**src/rtl/input_conditioner_if.sv**
```systemverilog
// ---------------------------------------------------------------------------
// input_conditioner_if
//
// Groups the board-side inputs and the conditioned outputs of
// input_conditioner into one bundle. The clock and reset stay as plain
// ports on the module.
//
//   sw_in       raw switches (asynchronous)
//   key_in_L    raw pushbuttons (asynchronous, 0 = pressed)
//   sw_sync     synchronised switch levels
//   key_down    debounced key level (1 = pressed)
//   key_press   one-cycle pulse per debounced press (or auto-repeat)
//   key_release one-cycle pulse per debounced release
//   any_press   OR of all key_press bits
//
// The master modport is the board side that drives the raw inputs.
// The slave modport is the conditioner itself.
// ---------------------------------------------------------------------------
interface input_conditioner_if #(
  parameter int NUM_SW  = 18,
  parameter int NUM_KEY = 4
);
  logic [NUM_SW-1:0]  sw_in;
  logic [NUM_KEY-1:0] key_in_L;
  logic [NUM_SW-1:0]  sw_sync;
  logic [NUM_KEY-1:0] key_down;
  logic [NUM_KEY-1:0] key_press;
  logic [NUM_KEY-1:0] key_release;
  logic               any_press;

  modport master (
    output sw_in, key_in_L,
    input  sw_sync, key_down, key_press, key_release, any_press
  );

  modport slave (
    input  sw_in, key_in_L,
    output sw_sync, key_down, key_press, key_release, any_press
  );
endinterface

```
**src/rtl/input_conditioner.sv**
```systemverilog
// ---------------------------------------------------------------------------
// input_conditioner
//
// This block sits directly behind the board pins. It turns raw switches and
// pushbuttons into clean, clock-synchronous signals.
//   - Switches: a SYNC_STAGES-deep flop chain and nothing else.
//   - Keys: a SYNC_STAGES-deep flop chain, followed by inversion and a
//     per-key debounce FSM. The FSM produces registered press and release
//     pulses.
//
// Ports
//   CLOCK_50  the only clock
//   reset_L   asynchronous, active-low reset
//   bus       input_conditioner_if.slave (sw_in, key_in_L in;
//             sw_sync, key_down, key_press, key_release, any_press out)
//
// Optional feature
//   Define INPUT_COND_AUTOREPEAT_EN to add auto-repeat. A held key then
//   fires an extra key_press REPEAT_DELAY cycles after the initial press,
//   and another one every REPEAT_PERIOD cycles after that.
// ---------------------------------------------------------------------------
module input_conditioner #(
  parameter int NUM_SW          = 18,
  parameter int NUM_KEY         = 4,
  parameter int SYNC_STAGES     = 2,
  parameter int DEBOUNCE_CYCLES = 500000,
  parameter int REPEAT_DELAY    = 25000000,
  parameter int REPEAT_PERIOD   = 5000000
) (
  input  logic                  CLOCK_50,
  input  logic                  reset_L,
  input_conditioner_if.slave    bus
);

  if (SYNC_STAGES < 2 || DEBOUNCE_CYCLES < 1 || REPEAT_DELAY < 1 || REPEAT_PERIOD < 1)
  begin : g_bad_params
    $error("input_conditioner: illegal parameter value");
  end

  typedef enum logic [1:0] {
    RELEASED,
    PRESS_WAIT,
    PRESSED,
    RELEASE_WAIT
  } key_state_e;

  localparam int                CNT_W    = $clog2(DEBOUNCE_CYCLES + 1);
  localparam logic [CNT_W-1:0]  CNT_ONE  = CNT_W'(1);
  localparam logic [CNT_W-1:0]  DEB_LAST = CNT_W'(DEBOUNCE_CYCLES - 1);

`ifdef INPUT_COND_AUTOREPEAT_EN
  localparam int               RPT_MAX   = (REPEAT_DELAY > REPEAT_PERIOD) ? REPEAT_DELAY
                                                                          : REPEAT_PERIOD;
  localparam int               RPT_W     = $clog2(RPT_MAX + 1);
  localparam logic [RPT_W-1:0] RPT_DELAY = RPT_W'(REPEAT_DELAY);
  localparam logic [RPT_W-1:0] RPT_PER   = RPT_W'(REPEAT_PERIOD);
`endif

  // Synchroniser chains. Index 0 is the stage that samples the pin.
  logic [SYNC_STAGES-1:0][NUM_SW-1:0]  sw_chain_q;
  logic [SYNC_STAGES-1:0][NUM_KEY-1:0] key_chain_q;

  // NOTE: sequential state is only ever updated with non-blocking (<=)
  // assignments, so every flop samples the pre-edge values of its neighbours.
  // Key chains reset to 1 because a released button reads as 1 on the pin.
  always_ff @(posedge CLOCK_50 or negedge reset_L) begin
    if (!reset_L) begin
      sw_chain_q  <= '0;
      key_chain_q <= '1;
    end else begin
      sw_chain_q  <= {sw_chain_q[SYNC_STAGES-2:0], bus.sw_in};
      key_chain_q <= {key_chain_q[SYNC_STAGES-2:0], bus.key_in_L};
    end
  end

  assign bus.sw_sync = sw_chain_q[SYNC_STAGES-1];

  logic [NUM_KEY-1:0] down_vec;
  logic [NUM_KEY-1:0] press_vec;
  logic [NUM_KEY-1:0] release_vec;

  for (genvar k = 0; k < NUM_KEY; k++) begin : g_key
    key_state_e       state_q, state_d;
    logic [CNT_W-1:0] cnt_q, cnt_d;
    logic             down_q, press_q, release_q;
    logic             down_d, press_d, release_d;
    logic             sample;
    logic             rpt_fire;

    // Active-high sampled level (1 = pressed).
    assign sample = ~key_chain_q[SYNC_STAGES-1][k];

    // NOTE: every signal written here gets a default first. Paths that do
    // not assign a signal would otherwise infer a latch.
    always_comb begin
      state_d = state_q;
      cnt_d   = cnt_q;
      unique case (state_q)
        RELEASED: begin
          if (sample) begin
            if (DEBOUNCE_CYCLES == 1) begin
              state_d = PRESSED;
            end else begin
              state_d = PRESS_WAIT;
              cnt_d   = CNT_ONE;
            end
          end
        end
        PRESS_WAIT: begin
          if (!sample) begin
            state_d = RELEASED;   // glitch: restart from the stable state
            cnt_d   = '0;
          end else if (cnt_q >= DEB_LAST) begin
            state_d = PRESSED;
            cnt_d   = '0;
          end else begin
            cnt_d   = cnt_q + CNT_ONE;
          end
        end
        PRESSED: begin
          if (!sample) begin
            if (DEBOUNCE_CYCLES == 1) begin
              state_d = RELEASED;
            end else begin
              state_d = RELEASE_WAIT;
              cnt_d   = CNT_ONE;
            end
          end
        end
        RELEASE_WAIT: begin
          if (sample) begin
            state_d = PRESSED;
            cnt_d   = '0;
          end else if (cnt_q >= DEB_LAST) begin
            state_d = RELEASED;
            cnt_d   = '0;
          end else begin
            cnt_d   = cnt_q + CNT_ONE;
          end
        end
        default: begin
          state_d = RELEASED;
          cnt_d   = '0;
        end
      endcase
    end

`ifdef INPUT_COND_AUTOREPEAT_EN
    // The repeat counter only runs while the key stays in PRESSED.
    // rpt_again_q selects the period once the first repeat has fired.
    logic [RPT_W-1:0] rpt_cnt_q, rpt_cnt_d, rpt_inc, rpt_target;
    logic             rpt_again_q, rpt_again_d;

    always_comb begin
      rpt_inc     = rpt_cnt_q + RPT_W'(1);
      rpt_target  = rpt_again_q ? RPT_PER : RPT_DELAY;
      rpt_fire    = 1'b0;
      rpt_cnt_d   = '0;
      rpt_again_d = 1'b0;
      if (state_q == PRESSED && state_d == PRESSED) begin
        if (rpt_inc >= rpt_target) begin
          rpt_fire    = 1'b1;
          rpt_again_d = 1'b1;
        end else begin
          rpt_cnt_d   = rpt_inc;
          rpt_again_d = rpt_again_q;
        end
      end
    end

    always_ff @(posedge CLOCK_50 or negedge reset_L) begin
      if (!reset_L) begin
        rpt_cnt_q   <= '0;
        rpt_again_q <= 1'b0;
      end else begin
        rpt_cnt_q   <= rpt_cnt_d;
        rpt_again_q <= rpt_again_d;
      end
    end
`else
    assign rpt_fire = 1'b0;
`endif

    // The pulses are computed from the next state. They are therefore high
    // in the same cycle as the new key_down level.
    assign down_d    = (state_d == PRESSED) || (state_d == RELEASE_WAIT);
    assign press_d   = (down_d & ~down_q) | rpt_fire;
    assign release_d = ~down_d & down_q;

    always_ff @(posedge CLOCK_50 or negedge reset_L) begin
      if (!reset_L) begin
        state_q   <= RELEASED;
        cnt_q     <= '0;
        down_q    <= 1'b0;
        press_q   <= 1'b0;
        release_q <= 1'b0;
      end else begin
        state_q   <= state_d;
        cnt_q     <= cnt_d;
        down_q    <= down_d;
        press_q   <= press_d;
        release_q <= release_d;
      end
    end

    assign down_vec[k]    = down_q;
    assign press_vec[k]   = press_q;
    assign release_vec[k] = release_q;
  end

  assign bus.key_down    = down_vec;
  assign bus.key_press   = press_vec;
  assign bus.key_release = release_vec;
  assign bus.any_press   = |press_vec;

endmodule
```
**src/flat_wrapper.sv**
```systemverilog
// flat-port wrapper written by rule: the top's interface ports become plain ports
module input_conditioner_flat 
#(
  parameter int NUM_SW          = 18,
  parameter int NUM_KEY         = 4,
  parameter int SYNC_STAGES     = 2,
  parameter int DEBOUNCE_CYCLES = 500000,
  parameter int REPEAT_DELAY    = 25000000,
  parameter int REPEAT_PERIOD   = 5000000
)
  (CLOCK_50, reset_L, bus_sw_in, bus_key_in_L, bus_sw_sync, bus_key_down, bus_key_press, bus_key_release, bus_any_press);
  input_conditioner_if #(.NUM_SW(NUM_SW), .NUM_KEY(NUM_KEY)) bus_i ();
  input  logic CLOCK_50;
  input  logic reset_L;
  input wire logic [$bits(bus_i.sw_in)-1:0] bus_sw_in;
  input wire logic [$bits(bus_i.key_in_L)-1:0] bus_key_in_L;
  output wire logic [$bits(bus_i.sw_sync)-1:0] bus_sw_sync;
  output wire logic [$bits(bus_i.key_down)-1:0] bus_key_down;
  output wire logic [$bits(bus_i.key_press)-1:0] bus_key_press;
  output wire logic [$bits(bus_i.key_release)-1:0] bus_key_release;
  output wire logic [$bits(bus_i.any_press)-1:0] bus_any_press;
  assign bus_i.sw_in = bus_sw_in;
  assign bus_i.key_in_L = bus_key_in_L;
  assign bus_sw_sync = bus_i.sw_sync;
  assign bus_key_down = bus_i.key_down;
  assign bus_key_press = bus_i.key_press;
  assign bus_key_release = bus_i.key_release;
  assign bus_any_press = bus_i.any_press;
  input_conditioner #(.NUM_SW(NUM_SW), .NUM_KEY(NUM_KEY), .SYNC_STAGES(SYNC_STAGES), .DEBOUNCE_CYCLES(DEBOUNCE_CYCLES), .REPEAT_DELAY(REPEAT_DELAY), .REPEAT_PERIOD(REPEAT_PERIOD)) u_core (.CLOCK_50(CLOCK_50), .reset_L(reset_L), .bus(bus_i));
endmodule
```
**config.mk**
```make
export PLATFORM = asap7
export DESIGN_NAME = input_conditioner_flat
export DESIGN_NICKNAME = d
export VERILOG_FILES = /design/src/rtl/input_conditioner_if.sv /design/src/rtl/input_conditioner.sv /design/src/flat_wrapper.sv
export SDC_FILE = /design/constraint.sdc
export NUM_CORES = 1
export LEC_CHECK = 0
export BUFFER_PORTS_ARGS = -buffer_cell BUFx2_ASAP7_75t_R
export CAP_MARGIN = 20
export CORE_ASPECT_RATIO = 1.75
export CORE_UTILIZATION = 31
export CORNER = WC
export DETAILED_ROUTE_END_ITERATION = 10
export GPL_ROUTABILITY_DRIVEN = 0
export PLACE_DENSITY_LB_ADDON = 0.25
export SETUP_SLACK_MARGIN = 20.0
export SLEW_MARGIN = 20
export SYNTH_ARGS = -nofsm -noshare
export SYNTH_HDL_FRONTEND = slang
export SYNTH_SLANG_ARGS = --single-unit
```
**constraint.sdc**
```tcl
# times in ps, capacitances in fF
create_clock -name CLOCK_50 -period 470 [get_ports CLOCK_50]
set_input_delay 70.5 -clock CLOCK_50 [delete_from_list [all_inputs] [get_ports CLOCK_50]]
set_output_delay 70.5 -clock CLOCK_50 [all_outputs]
set_load 2 [all_outputs]
```
* Word-level counts from Yosys, hierarchy flattened *
Index checks and enable logic that the tools add are counted.

word-level totals
  flip-flop bits (word level) = 140
  input port bits = 24
  memory bits (writable) = 0
  latch bits = 0
  output and inout bits = 31
  word-level logic and storage cells = 141
  memories kept = 0
  ROM bits = 0

cells by class
  div/mod/pow operators = 0
  shifts and indexed selects = 0
  magnitude comparators = 4
  bitwise operators = 16
  $add $sub $neg = 4
  multipliers = 0
  equality and inequality tests = 28
  mux-type cells = 52
  reduce and logical (&&, ||, !) cells = 13

operator list
  cell                   number
  $mux 19                20
  $pmux 19 s4            4
  $add 19x1->19 const B  4
  $ge 19x19->1 const B   4
  $mux 2                 24
  $eq 2x2->1 const B     16
  $pmux 2 s4             4
  $and 1x1->1            8
  $eq 2x1->1 const B     4
  $logic_not 2->1        4
  $ne 2x1->1 const B     4
  $ne 2x2->1 const B     4
  $not 1->1              8
  $reduce_and 2->1       4
  $logic_or 1x1->1       4
  $reduce_or 4->1        1

* Depth between registers and ports, before layout *
Gate-level depths: netlist (run 1).

  depth in word-level cells = 8
  gate-level depth with buffers = 8
  depth with buffers taken out = 5

* Worst setup path before layout (run 1) *
No wires, ideal clock.

  path kind = reg-to-reg
  start = register u_core.g_key[3].cnt_q[5]
  end = register u_core.g_key[3].cnt_q[17]
  buffers on the path = 0
  library setup time = 33.9 ps
  arrival time = 445.3 ps
  data required time = 436.1 ps
  stages on the path, launching flop included = 6
  path slack = -9.2 ps
  cells stage by stage = DFFASRHQNx1 > OR4x1 > OR5x1 > OR4x1 > XOR2x2 > AND2x2

between the ends
  longest elaborated chain between the ends = 4

ends and longest elaborated chain
  item                                           RTL line                                            source
  start: declaration                             input_conditioner.sv:84                             logic [CNT_W-1:0] cnt_q, cnt_d;
  start signal: assignment                       input_conditioner.sv:199                            cnt_q <= cnt_d;
  $add 19x1->19 or $ge 19x19->1 (tied branches)  n/a
  $mux 19 *                                      input_conditioner.sv:113, input_conditioner.sv:134
  $mux 19 (on tied branches)                     input_conditioner.sv:131, input_conditioner.sv:110
  $pmux 19 s4 *                                  input_conditioner.sv:98                             unique case (state_q)

Every way passes the cells marked *; elsewhere a longest branch is shown, timed or not.
A chain may end at the register's enable or synchronous reset.

* Worst setup path after layout (run 1) *
  start = register u_core.g_key[2].cnt_q[2]
  end = register u_core.g_key[2].cnt_q[8]

between the ends
  longest elaborated chain between the ends = 4

ends and longest elaborated chain
  item                                           RTL line
  start: declaration                             input_conditioner.sv:84
  start signal: assignment                       input_conditioner.sv:199
  $add 19x1->19 or $ge 19x19->1 (tied branches)  n/a
  $mux 19 *                                      input_conditioner.sv:113, input_conditioner.sv:134
  $mux 19 (on tied branches)                     input_conditioner.sv:131, input_conditioner.sv:110
  $pmux 19 s4 *                                  input_conditioner.sv:98

Marked as above.

==> results.sh, run 1 <==
export IMPL_area_delta_synth_final_pct=29.0
export IMPL_crit_buf_inv=1
export IMPL_fmax_mhz=2230
export IMPL_die_h_um=25.3
export IMPL_netlist_instances=651
export IMPL_synth_seq_area_share_pct=53.4
export IMPL_synth_area_leader_cell="DFFASRHQNx1"
export IMPL_synth_area_um2=96.5
export IMPL_grt_overflow=0
export IMPL_portBuffers=54
export IMPL_comb_power_share_pct=11.1
export IMPL_pwr_share_seq_pct=31.8
export IMPL_min_period_ps=449
export IMPL_worstPathCellList="OR5x1 -> BUFx3 -> OR2x2 -> OR4x1 -> XOR2x2 -> OA21x2"
export IMPL_setup_ws_ps=21.2
export IMPL_rows=86
export IMPL_fillers=1528
export IMPL_clk_latency_ps=114
export IMPL_yosysUniqueCellTypes=40
export IMPL_clkSinkCount=136
export IMPL_total_power_mw=0.605
export IMPL_finalSetupTns_ps=0
export IMPL_ys_warn_count=1
export IMPL_track_usage_pct=5.98
export IMPL_dieArea_um2=389
export IMPL_drc_errors=0
export IMPL_p_sw_share_pct=29.4
export IMPL_clk_pin_slew_worst_paths_ps=19
export IMPL_layout_common_cells="BUFx2, DFFASRHQNx1, TIEHIx1"
export IMPL_dpl_cell_count=1035
export IMPL_start_util_pct=31.3
export IMPL_crit_required_ps=547
export IMPL_worst_slew_pin_slew_ps=221
export IMPL_drtIter0Drc=96
export IMPL_setup_viol=0
export IMPL_cellInternalPower_mw=0.425
export IMPL_critPathLaunchType="register"
export IMPL_synth_area_top_cells="DFFASRHQNx1, AO21x1, INVx1, AND3x1, BUFx2"
export IMPL_cts_tree="built"
export IMPL_skew_ps=8.95
export IMPL_violations="hold timing"
export IMPL_boundaryPins=55
export IMPL_final_util_pct=40.4
export IMPL_wl_per_cell_um=1.61
export IMPL_cts_buffers=17
export IMPL_final_cells=1122
export IMPL_clockBufferDepth=2
export IMPL_avgSynthCellArea_um2=0.148
export IMPL_hp_class="input port to async pin"
export IMPL_drtPass1Iterations=4
export IMPL_slew_viol_final=0
export IMPL_grt_pass1_wl_um=2980
export IMPL_leakagePower_nw=1280
export IMPL_grt_busiest_layer="M3"
export IMPL_wirelength_um=1810
export IMPL_rsz0062_at_grt="yes"
export IMPL_powerDensity_mw_per_mm2=4860
export IMPL_htree_levels=4
export IMPL_crit_slowest_cell="DFFASRHQNx1"
export IMPL_clock_root_buffer="BUFx8"
export IMPL_arrival_ps=526
export IMPL_max_vdd_ir_drop_uv=2020
export IMPL_grt_use_m4_pct=1.47
export IMPL_die_w_um=15.3
export IMPL_vias=6627
export IMPL_maxSlewHeadroom_pct=31.0
export IMPL_diodes=0
export IMPL_ant_nets=0
export IMPL_ys_ff_latch=136
export IMPL_avgViaCountPerCell=5.91
export IMPL_yosysTopAreaCellShare_pct=53.4
export IMPL_grt_pass1_vias=6489
export IMPL_crit_family="simple AND/OR/NAND/NOR gates"
export IMPL_critPathCaptureType="register"
export IMPL_crit_type="register to register"
export IMPL_slowest_delay_ps=91
export IMPL_place_detailed_hpwl_um=1330
export IMPL_synthArstFlopShare_pct=100
export IMPL_coreArea_um2=308
export IMPL_drive_above_1_share_pct=33.3
export IMPL_grt_max_degree=74
export IMPL_grtUsagem2_pct=11.1
export IMPL_holdWs_ps=-0.409
export IMPL_hold_viol=2
export IMPL_cp_max_fo=4
export IMPL_use_m3_pct=13.9
export IMPL_pwr_share_clk_pct=57.1
export IMPL_fin_nets=961
export IMPL_synth_main_ff_cell="DFFASRHQNx1"
export IMPL_fin_crit_sh_pct=95.5
export IMPL_pre_cts_ws_ps=10.4
export IMPL_final_common_cell="BUFx2"
export IMPL_switchingPower_mw=0.178
export IMPL_status="complete, but fails checks"
export IMPL_cap_violations=0
-- routing by layer --
layer	up-vias	wire length (um)
M7	-	0
M6	0	0
M5	0	55
M4	55	76
M3	192	1060
M2	3761	619
M1	2619	-
-- cell type report --
| type | instances | area, um2 | share of cell area, % |
|---|---|---|---|
| tap | 172 | 5.02 | 4.03 |
| clock buffer | 18 | 5.48 | 4.40 |
| multi-input combinational | 347 | 35.3 | 28.3 |
| clock inverter | 14 | 2.23 | 1.79 |
| inverter | 110 | 4.81 | 3.86 |
| timing repair buffer | 189 | 14.2 | 11.4 |
| tie | 136 | 5.95 | 4.78 |
| sequential | 136 | 51.6 | 41.4 |
-- worst paths after layout --
kind / startpoint / end / slack [ps] / cells past startpoint
worst max-delay path: u_core.g_key[2].cnt_q[2]$_DFFE_PN0P_ / u_core.g_key[2].cnt_q[8]$_DFFE_PN0P_ / 21 / 6
worst min-delay path: reset_L / u_core.g_key[1].cnt_q[8]$_DFFE_PN0P_ / -0.4 / 2
worst max register to register: u_core.g_key[2].cnt_q[2]$_DFFE_PN0P_ / u_core.g_key[2].cnt_q[8]$_DFFE_PN0P_ / 21 / 6
worst min register to register: u_core.sw_chain_q[6]$_DFF_PN0_ / u_core.bus.sw_sync[6]$_DFF_PN0_ / 60 / 1
max in group asynchronous: reset_L / u_core.bus.sw_sync[1]$_DFF_PN0_ / 307 / 3
min in group CLOCK_50: bus_sw_in[16] / u_core.sw_chain_q[16]$_DFF_PN0_ / 10 / 3
-- stage by stage --
stage          hold slack [ps]  area (um2)
2_1_floorplan             27.7         102
6_report                -0.409         125
4_1_cts                   3.57         124
5_1_grt                  0.265         125
3_5_place_dp              67.8         113
3_3_place_gp              67.2         113
-- cell families after synthesis --
group,count (synthesis),share of synthesized area [%]
AOI/OAI and AO/OA,145,15.9
and+or+nand+nor,192,19.0
xor gates and xnor gates,9,1.50
other,1,0.0453
DFF,136,53.4
buffers and inverters,168,10.2
-- cells in the mapped netlist, types with 2 or more instances --
cell type,number
AND4x2,5
BUFx6f,4
OR5x2,3
OR3x1,21
OR5x1,10
AOI21x1,8
OR2x2,14
OR4x1,23
AO21x1,63
OAI21x1,20
OR4x2,3
OR2x4,2
XNOR2x2,2
NAND2x1,20
XOR2x2,7
AO221x1,7
DFFASRHQNx1,136
OA211x2,10
INVx1,110
AND4x1,10
AND5x1,4
AO32x1,5
AND3x1,41
AND2x2,16
BUFx3,3
BUFx2,48
OA21x2,24
NOR3x1,3
BUFx12f,2
AOI211x1,2
NOR2x1,16
-- registers in the layout (all words and copies together), names as in the netlist --
| name | cells |
|---|---|
| u_core.g_key.state_q | 4 |
| u_core.g_key.press_q | 4 |
| u_core.g_key.down_q | 4 |
| u_core.g_key.cnt_q | 76 |
| u_core.g_key.release_q | 4 |
| u_core.bus.sw_sync | 18 |
| u_core.key_chain_q | 8 |
| u_core.sw_chain_q | 18 |
-- power by group through the flow --
stage                     Combinational [mW]  Sequential, mW  Clock (mW)
after global placement                0.0611           0.196           0
after global routing                  0.0714           0.193       0.361
after detailed placement              0.0614           0.196           0
after CTS                             0.0667           0.193       0.351
after floorplan                       0.0419           0.198           0
final                                 0.0670           0.192       0.345
-- what timing repair did --
item	in CTS	in global routing
endpoints found under the setup margin	13	29
resized for setup	2	4
setup buffers	2	6
cloned	1	1
hold buffers	45	0
endpoints found under the hold margin	82	0
pin swaps	3	7
Note: power is estimated with default switching activity, not from simulation.
==> inputs of run 2 (changes only) <==
--- a/config.mk
+++ b/config.mk
@@ -7,6 +7,8 @@
 export LEC_CHECK = 0
 export BUFFER_PORTS_ARGS = -buffer_cell BUFx2_ASAP7_75t_R
 export CAP_MARGIN = 20
+export CELL_PAD_IN_SITES_DETAIL_PLACEMENT = 0
+export CELL_PAD_IN_SITES_GLOBAL_PLACEMENT = 1
 export CORE_ASPECT_RATIO = 1.75
 export CORE_UTILIZATION = 31
 export CORNER = WC
==> run 2 against run 1 <==
The run now ends clean. Via count decreased by 0.21%. Cell count increased by 0.27%. Sequential power about the same. Utilization increased by 0.13 points. Worst hold slack improved by 9.1 ps. Wire length increased by 2.5%. Non-clock buffer count increased by 3. Count of clock-buffer cells in the layout increased by 6. Sequential share of layout area decreased by 0.13 points. Combinational power increased by 3%. Global-route usage increased by 0.067 points.
==> results.sh, run 2 (synthesis results as in run 1) <==
export IMPL_status="completed"
export IMPL_drtPass1Iterations=3
export IMPL_grt_max_degree=78
export IMPL_leakagePower_nw=1310
export IMPL_design_area_um2=125
export IMPL_dieArea_um2=389
export IMPL_cts_tree="built"
export IMPL_diodes=0
export IMPL_total_power_mw=0.618
export IMPL_hold_viol=0
export IMPL_skew_ps=11.3
export IMPL_cap_violations=0
export IMPL_holdWs_ps=8.70
export IMPL_grt_pass1_wl_um=2990
export IMPL_max_vdd_ir_drop_uv=2230
export IMPL_place_detailed_hpwl_um=1320
export IMPL_cts_buffers=17
export IMPL_clk_pin_slew_worst_paths_ps=18
export IMPL_clk_latency_ps=116
export IMPL_clockBufferDepth=2
export IMPL_die_w_um=15.3
export IMPL_rsz0062_at_grt="yes"
export IMPL_boundaryPins=55
export IMPL_rrSetupSlack_ps=23
export IMPL_avgViaCountPerCell=5.88
export IMPL_timing_rr_end="u_core.g_key[2].cnt_q[18]$_DFFE_PN0P_"
export IMPL_maxSlewHeadroom_pct=66.4
export IMPL_crit_required_ps=544
export IMPL_drc_errors=0
export IMPL_ff2ff_path_depth=6
export IMPL_coreArea_um2=308
export IMPL_clock_root_buffer="BUFx8"
export IMPL_layout_common_cells="BUFx2, DFFASRHQNx1, TIEHIx1"
export IMPL_area_delta_synth_final_pct=29.4
export IMPL_track_usage_pct=6.05
export IMPL_powerDensity_mw_per_mm2=4950
export IMPL_reg2reg_from="u_core.g_key[2].cnt_q[1]$_DFFE_PN0P_"
export IMPL_final_util_pct=40.5
export IMPL_fin_nets=964
export IMPL_setup_viol=0
export IMPL_pre_cts_ws_ps=17.5
export IMPL_largest_register="u_core.g_key.cnt_q"
export IMPL_start_util_pct=31.3
export IMPL_final_common_cell="BUFx2"
export IMPL_min_from="bus_sw_in[13]"
export IMPL_critPathLaunchType="register"
export IMPL_slew_viol_final=0
export IMPL_htree_levels=4
export IMPL_die_h_um=25.3
export IMPL_portBuffers=54
export IMPL_clkSinkCount=136
export IMPL_grt_pass1_vias=6446
export IMPL_arrival_ps=521
export IMPL_largest_reg_flops=76
export IMPL_min_period_ps=447
export IMPL_grt_overflow=0
export IMPL_wl_m3_um=1070
export IMPL_ant_nets=0
export IMPL_dr_wl_m4_um=90
export IMPL_wl_per_cell_um=1.65
export IMPL_setup_ws_ps=23.1
export IMPL_fmax_mhz=2240
export IMPL_crit_type="register to register"
export IMPL_vias=6613
export IMPL_wirelength_um=1860
export IMPL_holdPathStages=3
export IMPL_drive_above_1_share_pct=33.6
export IMPL_drtIter0Drc=138
export IMPL_worst_slew_pin_slew_ps=108
export IMPL_critPathCaptureType="register"
export IMPL_fin_crit_sh_pct=95.1
export IMPL_wl_m2_um=648
export IMPL_hold_path_endpoint="u_core.sw_chain_q[13]$_DFF_PN0_"
export IMPL_placed_area_um2=112
export IMPL_rows=86
export IMPL_hp_class="input port to register"
export IMPL_cp_max_fo=3
## run 2: cell types whose count changed in the layout (fill, tap and decap cells not counted), moves of 2 or more
| cell | change |
|---|---|
| INVx6 | -2 |
| BUFx6f | +3 |
| BUFx10 | +3 |
| CKINVDCx5p33 | -3 |
| BUFx16f | +2 |
## run 2: layout make-up
class,count,area [um2]
clock buffers,24,6.42
clock inverters,8,0.714
fillers,1634,184
inverters,110,4.81
multi-input cells,347,35.3
flip-flops and latches,136,51.6
well taps,172,5.02
tie cells,136,5.95
repair buffers,192,15.2
## run 2: what timing repair did
| item | CTS | global route |
|---|---|---|
| endpoints found under the setup margin | 10 | 33 |
| setup buffers | 4 | 7 |
| hold buffers | 45 | 2 |
| endpoints found under the hold margin | 48 | 2 |
| gates resized for setup | 2 | 11 |
| gates cloned | 0 | 3 |
| pin swaps | 2 | 11 |
## run 2: power breakdown
group	internal [mW]	leakage [nW]	switching, mW
Sequential	0.187	283	0.00508
Clock	0.232	149	0.124
Combinational	0.0302	874	0.0379
## run 2: worst max-delay path by stage
stage	from	to	depth (start not counted)
after floorplan	u_core.g_key[3].cnt_q[5]$_DFFE_PN0P_	u_core.g_key[3].cnt_q[17]$_DFFE_PN0P_	5
after global placement	u_core.g_key[0].cnt_q[16]$_DFFE_PN0P_	u_core.g_key[0].cnt_q[11]$_DFFE_PN0P_	6
after detailed placement	u_core.g_key[0].cnt_q[17]$_DFFE_PN0P_	u_core.g_key[0].cnt_q[11]$_DFFE_PN0P_	6
after CTS	u_core.g_key[1].cnt_q[4]$_DFFE_PN0P_	u_core.g_key[1].cnt_q[2]$_DFFE_PN0P_	6
after global routing	u_core.g_key[2].cnt_q[1]$_DFFE_PN0P_	u_core.g_key[2].cnt_q[18]$_DFFE_PN0P_	6
final	u_core.g_key[2].cnt_q[1]$_DFFE_PN0P_	u_core.g_key[2].cnt_q[18]$_DFFE_PN0P_	6
## run 2: metrics by stage
step           instances  TNS [ps]
6_report            1125         0
5_1_grt             1125         0
4_1_cts             1111         0
3_5_place_dp        1030         0
3_3_place_gp        1030         0
2_1_floorplan        786     -7.72
## run 2: worst max-delay path: stages, from the launching register on
cell	delay (ps)
DFFASRHQNx1	91
OR5x1	86
BUFx3	36
OR3x1	53
OR4x1	68
OR3x1	51
AOI22x1	22
## run 2: routing by layer
layer / global-route usage (%) / part of all wire [%]
M2: 11.3 / 35
M3: 14.0 / 57
M4: 2.01 / 4.8
M5: 1.83 / 2.7
M6: 0 / 0
M7: 0 / 0
==> inputs of run 3 (changes only) <==
--- a/config.mk
+++ b/config.mk
@@ -15,6 +15,7 @@
 export DETAILED_ROUTE_END_ITERATION = 10
 export GPL_ROUTABILITY_DRIVEN = 0
 export PLACE_DENSITY_LB_ADDON = 0.25
+export REMOVE_ABC_BUFFERS = 1
 export SETUP_SLACK_MARGIN = 20.0
 export SLEW_MARGIN = 20
 export SYNTH_ARGS = -nofsm -noshare
==> run 3 against run 2 <==
Critical endpoint is now u_core.g_key[0].cnt_q[11]$_DFFE_PN0P_. Worst hold slack worse by 1.8 ps. Largest cell class unchanged. Sequential share of layout area increased by 0.063 points. Critical path depth unchanged. Clock power about the same. Cell count up 0.36%. Flip-flop and latch count unchanged. Final area is 0.15% lower. First-iteration DRC count grew 4.3%.
==> results.sh, run 3 (synthesis results as in run 1) <==
export IMPL_hp_class="input port to register"
export IMPL_grt_pass1_vias=6443
export IMPL_highest_layer="M5"
export IMPL_critical_path_depth=6
export IMPL_wl_per_cell_um=1.66
export IMPL_critPathLaunchType="register"
export IMPL_area_delta_synth_final_pct=29.2
export IMPL_clock_root_buffer="BUFx8"
export IMPL_skew_ps=14.4
export IMPL_crit_family="simple AND/OR/NAND/NOR gates"
export IMPL_grt_max_degree=46
export IMPL_die_h_um=25.3
export IMPL_startpoint="u_core.g_key[0].cnt_q[15]$_DFFE_PN0P_"
export IMPL_setup_viol=0
export IMPL_wirelength_um=1870
export IMPL_grt_pass1_wl_um=3040
export IMPL_finalSetupTns_ps=0
export IMPL_maxSlewHeadroom_pct=61.0
export IMPL_cts_buffers=17
export IMPL_track_usage_pct=6.15
export IMPL_dpl_cell_count=1035
export IMPL_drtIter0Drc=144
export IMPL_comb_power_share_pct=11.1
export IMPL_arrival_ps=552
export IMPL_layout_common_cells="BUFx2, DFFASRHQNx1, TIEHIx1"
export IMPL_final_cells=1129
export IMPL_clk_latency_ps=119
export IMPL_crit_required_ps=571
export IMPL_rows=86
export IMPL_multi_input_area_um2=35.2
export IMPL_crit_type="register to register"
export IMPL_slew_viol_final=0
export IMPL_cap_violations=0
export IMPL_pwr_share_clk_pct=57.6
export IMPL_hold_viol=0
export IMPL_cts_tree="built"
export IMPL_max_vdd_ir_drop_uv=1840
export IMPL_crit_slowest_cell="DFFASRHQNx1"
export IMPL_htree_levels=4
export IMPL_worstPathCellList="OR4x2 -> OR4x2 -> OA211x2 -> BUFx6f -> AO21x1 -> AO22x2"
export IMPL_drive_above_1_share_pct=33.8
export IMPL_largest_reg_flops=76
export IMPL_crit_buf_inv=1
export IMPL_min_period_ps=451
export IMPL_leakagePower_nw=1300
export IMPL_place_detailed_hpwl_um=1350
export IMPL_ant_nets=0
export IMPL_diodes=0
export IMPL_reg2reg_from="u_core.g_key[0].cnt_q[15]$_DFFE_PN0P_"
export IMPL_powerDensity_mw_per_mm2=4930
export IMPL_rsz0062_at_grt="yes"
export IMPL_crit_top_cell="OR4x2"
export IMPL_critPathCaptureType="register"
export IMPL_largest_register="u_core.g_key.cnt_q"
export IMPL_grt_overflow=0
export IMPL_final_seq_area_um2=51.6
export IMPL_cellInternalPower_mw=0.447
export IMPL_worst_slew_pin_slew_ps=125
export IMPL_start_util_pct=31.3
export IMPL_p_sw_share_pct=27.1
export IMPL_pwr_share_seq_pct=31.3
export IMPL_fillers=1583
export IMPL_fin_nets=969
export IMPL_total_power_mw=0.614
export IMPL_rrSetupSlack_ps=19
export IMPL_drtPass1Iterations=3
export IMPL_portBuffers=54
export IMPL_dr_wl_m4_um=94
export IMPL_wl_m3_um=1040
export IMPL_slowest_delay_ps=99
export IMPL_coreArea_um2=308
export IMPL_vias=6614
export IMPL_cp_max_fo=8
export IMPL_fmax_mhz=2220
export IMPL_final_common_cell="BUFx2"
export IMPL_clockBufferDepth=2
export IMPL_clk_pin_slew_worst_paths_ps=19
export IMPL_fin_crit_sh_pct=96.0
export IMPL_timing_rr_end="u_core.g_key[0].cnt_q[11]$_DFFE_PN0P_"
export IMPL_drc_errors=0
export IMPL_ff2ff_path_depth=6
export IMPL_status="completed"
export IMPL_avgViaCountPerCell=5.86
export IMPL_clkSinkCount=136
export IMPL_switchingPower_mw=0.167
export IMPL_wl_m2_um=698
export IMPL_crit_end="u_core.g_key[0].cnt_q[11]$_DFFE_PN0P_"
export IMPL_dieArea_um2=389
export IMPL_die_w_um=15.3
export IMPL_boundaryPins=55
==> run 3: cell types whose count changed in the layout (fill, tap and decap cells not counted) <==
cell and change:
BUFx8 +1, BUFx5 -2, BUFx6f +1, INVx5 -2, BUFx4f +1, INVx6 +2
AO221x1 +1, OA211x2 -1, BUFx3 +3, BUFx2 +4, BUFx16f -2, AO221x2 -1
BUFx10 -1
==> run 3: timing repair <==
item	CTS	global route
setup buffers	7	7
gates resized for setup	5	8
hold buffers	47	1
pin swaps	6	11
endpoints found under the setup margin	24	29
gates cloned	0	1
hold endpoints to repair	76	1
==> run 3: worst reg2reg max path, stage by stage, from the launching register on <==
cell and delay, ps:
DFFASRHQNx1 99, OR4x2 83, OR4x2 68, OA211x2 76, BUFx6f 42, AO21x1 31, AO22x2 39
==> run 3: power groups by stage <==
stage	clock network (mW)	registers, mW	logic (mW)
after global routing	0.370	0.193	0.0735
after detailed placement	0	0.196	0.0610
after global placement	0	0.196	0.0609
final	0.354	0.192	0.0685
after CTS	0.361	0.193	0.0671
after floorplan	0	0.199	0.0342
==> run 3: worst min-delay path by stage <==
stage | end | cells past startpoint | start
4_1_cts | u_core.key_chain_q[0]$_DFF_PN1_ | 3 | bus_key_in_L[0]
3_3_place_gp | u_core.bus.sw_sync[5]$_DFF_PN0_ | 1 | u_core.sw_chain_q[5]$_DFF_PN0_
3_5_place_dp | u_core.key_chain_q[7]$_DFF_PN1_ | 1 | u_core.key_chain_q[3]$_DFF_PN1_
5_1_grt | u_core.sw_chain_q[16]$_DFF_PN0_ | 3 | bus_sw_in[16]
6_report | u_core.sw_chain_q[16]$_DFF_PN0_ | 3 | bus_sw_in[16]
2_1_floorplan | u_core.key_chain_q[0]$_DFF_PN1_ | 0 | reset_L
==> run 3: area by class of cell <==
| cell class | count | share of cell area [%] |
|---|---|---|
| inverter | 110 | 3.86 |
| multi-input combinational | 346 | 28.2 |
| clock inverter | 8 | 0.596 |
| clock buffer | 23 | 5.06 |
| tap | 172 | 4.02 |
| timing repair buffer | 198 | 12.2 |
| tie | 136 | 4.77 |
| sequential | 136 | 41.3 |
==> run 3: stage by stage <==
stage / util [%] / area (um2) / hold slack, ps / setup slack, ps
final: 40.4 / 125 / 6.90 / 18.7
after global routing: 40.4 / 125 / 1.59 / 11.8
after CTS: 40.1 / 124 / 3.86 / 15.3
after detailed placement: 36.5 / 113 / 67.6 / 3.86
after global placement: 36.5 / 113 / 67.4 / 7.57
after floorplan: - / 97.4 / 27.7 / -24.6
==> run 3: metal layers <==
metal | vias up | global-route usage, %
M7 | - | 0
M6 | 0 | 0
M5 | 0 | 2.05
M4 | 26 | 1.77
M3 | 162 | 13.7
M2 | 3795 | 12.2
M1 | 2631 | -
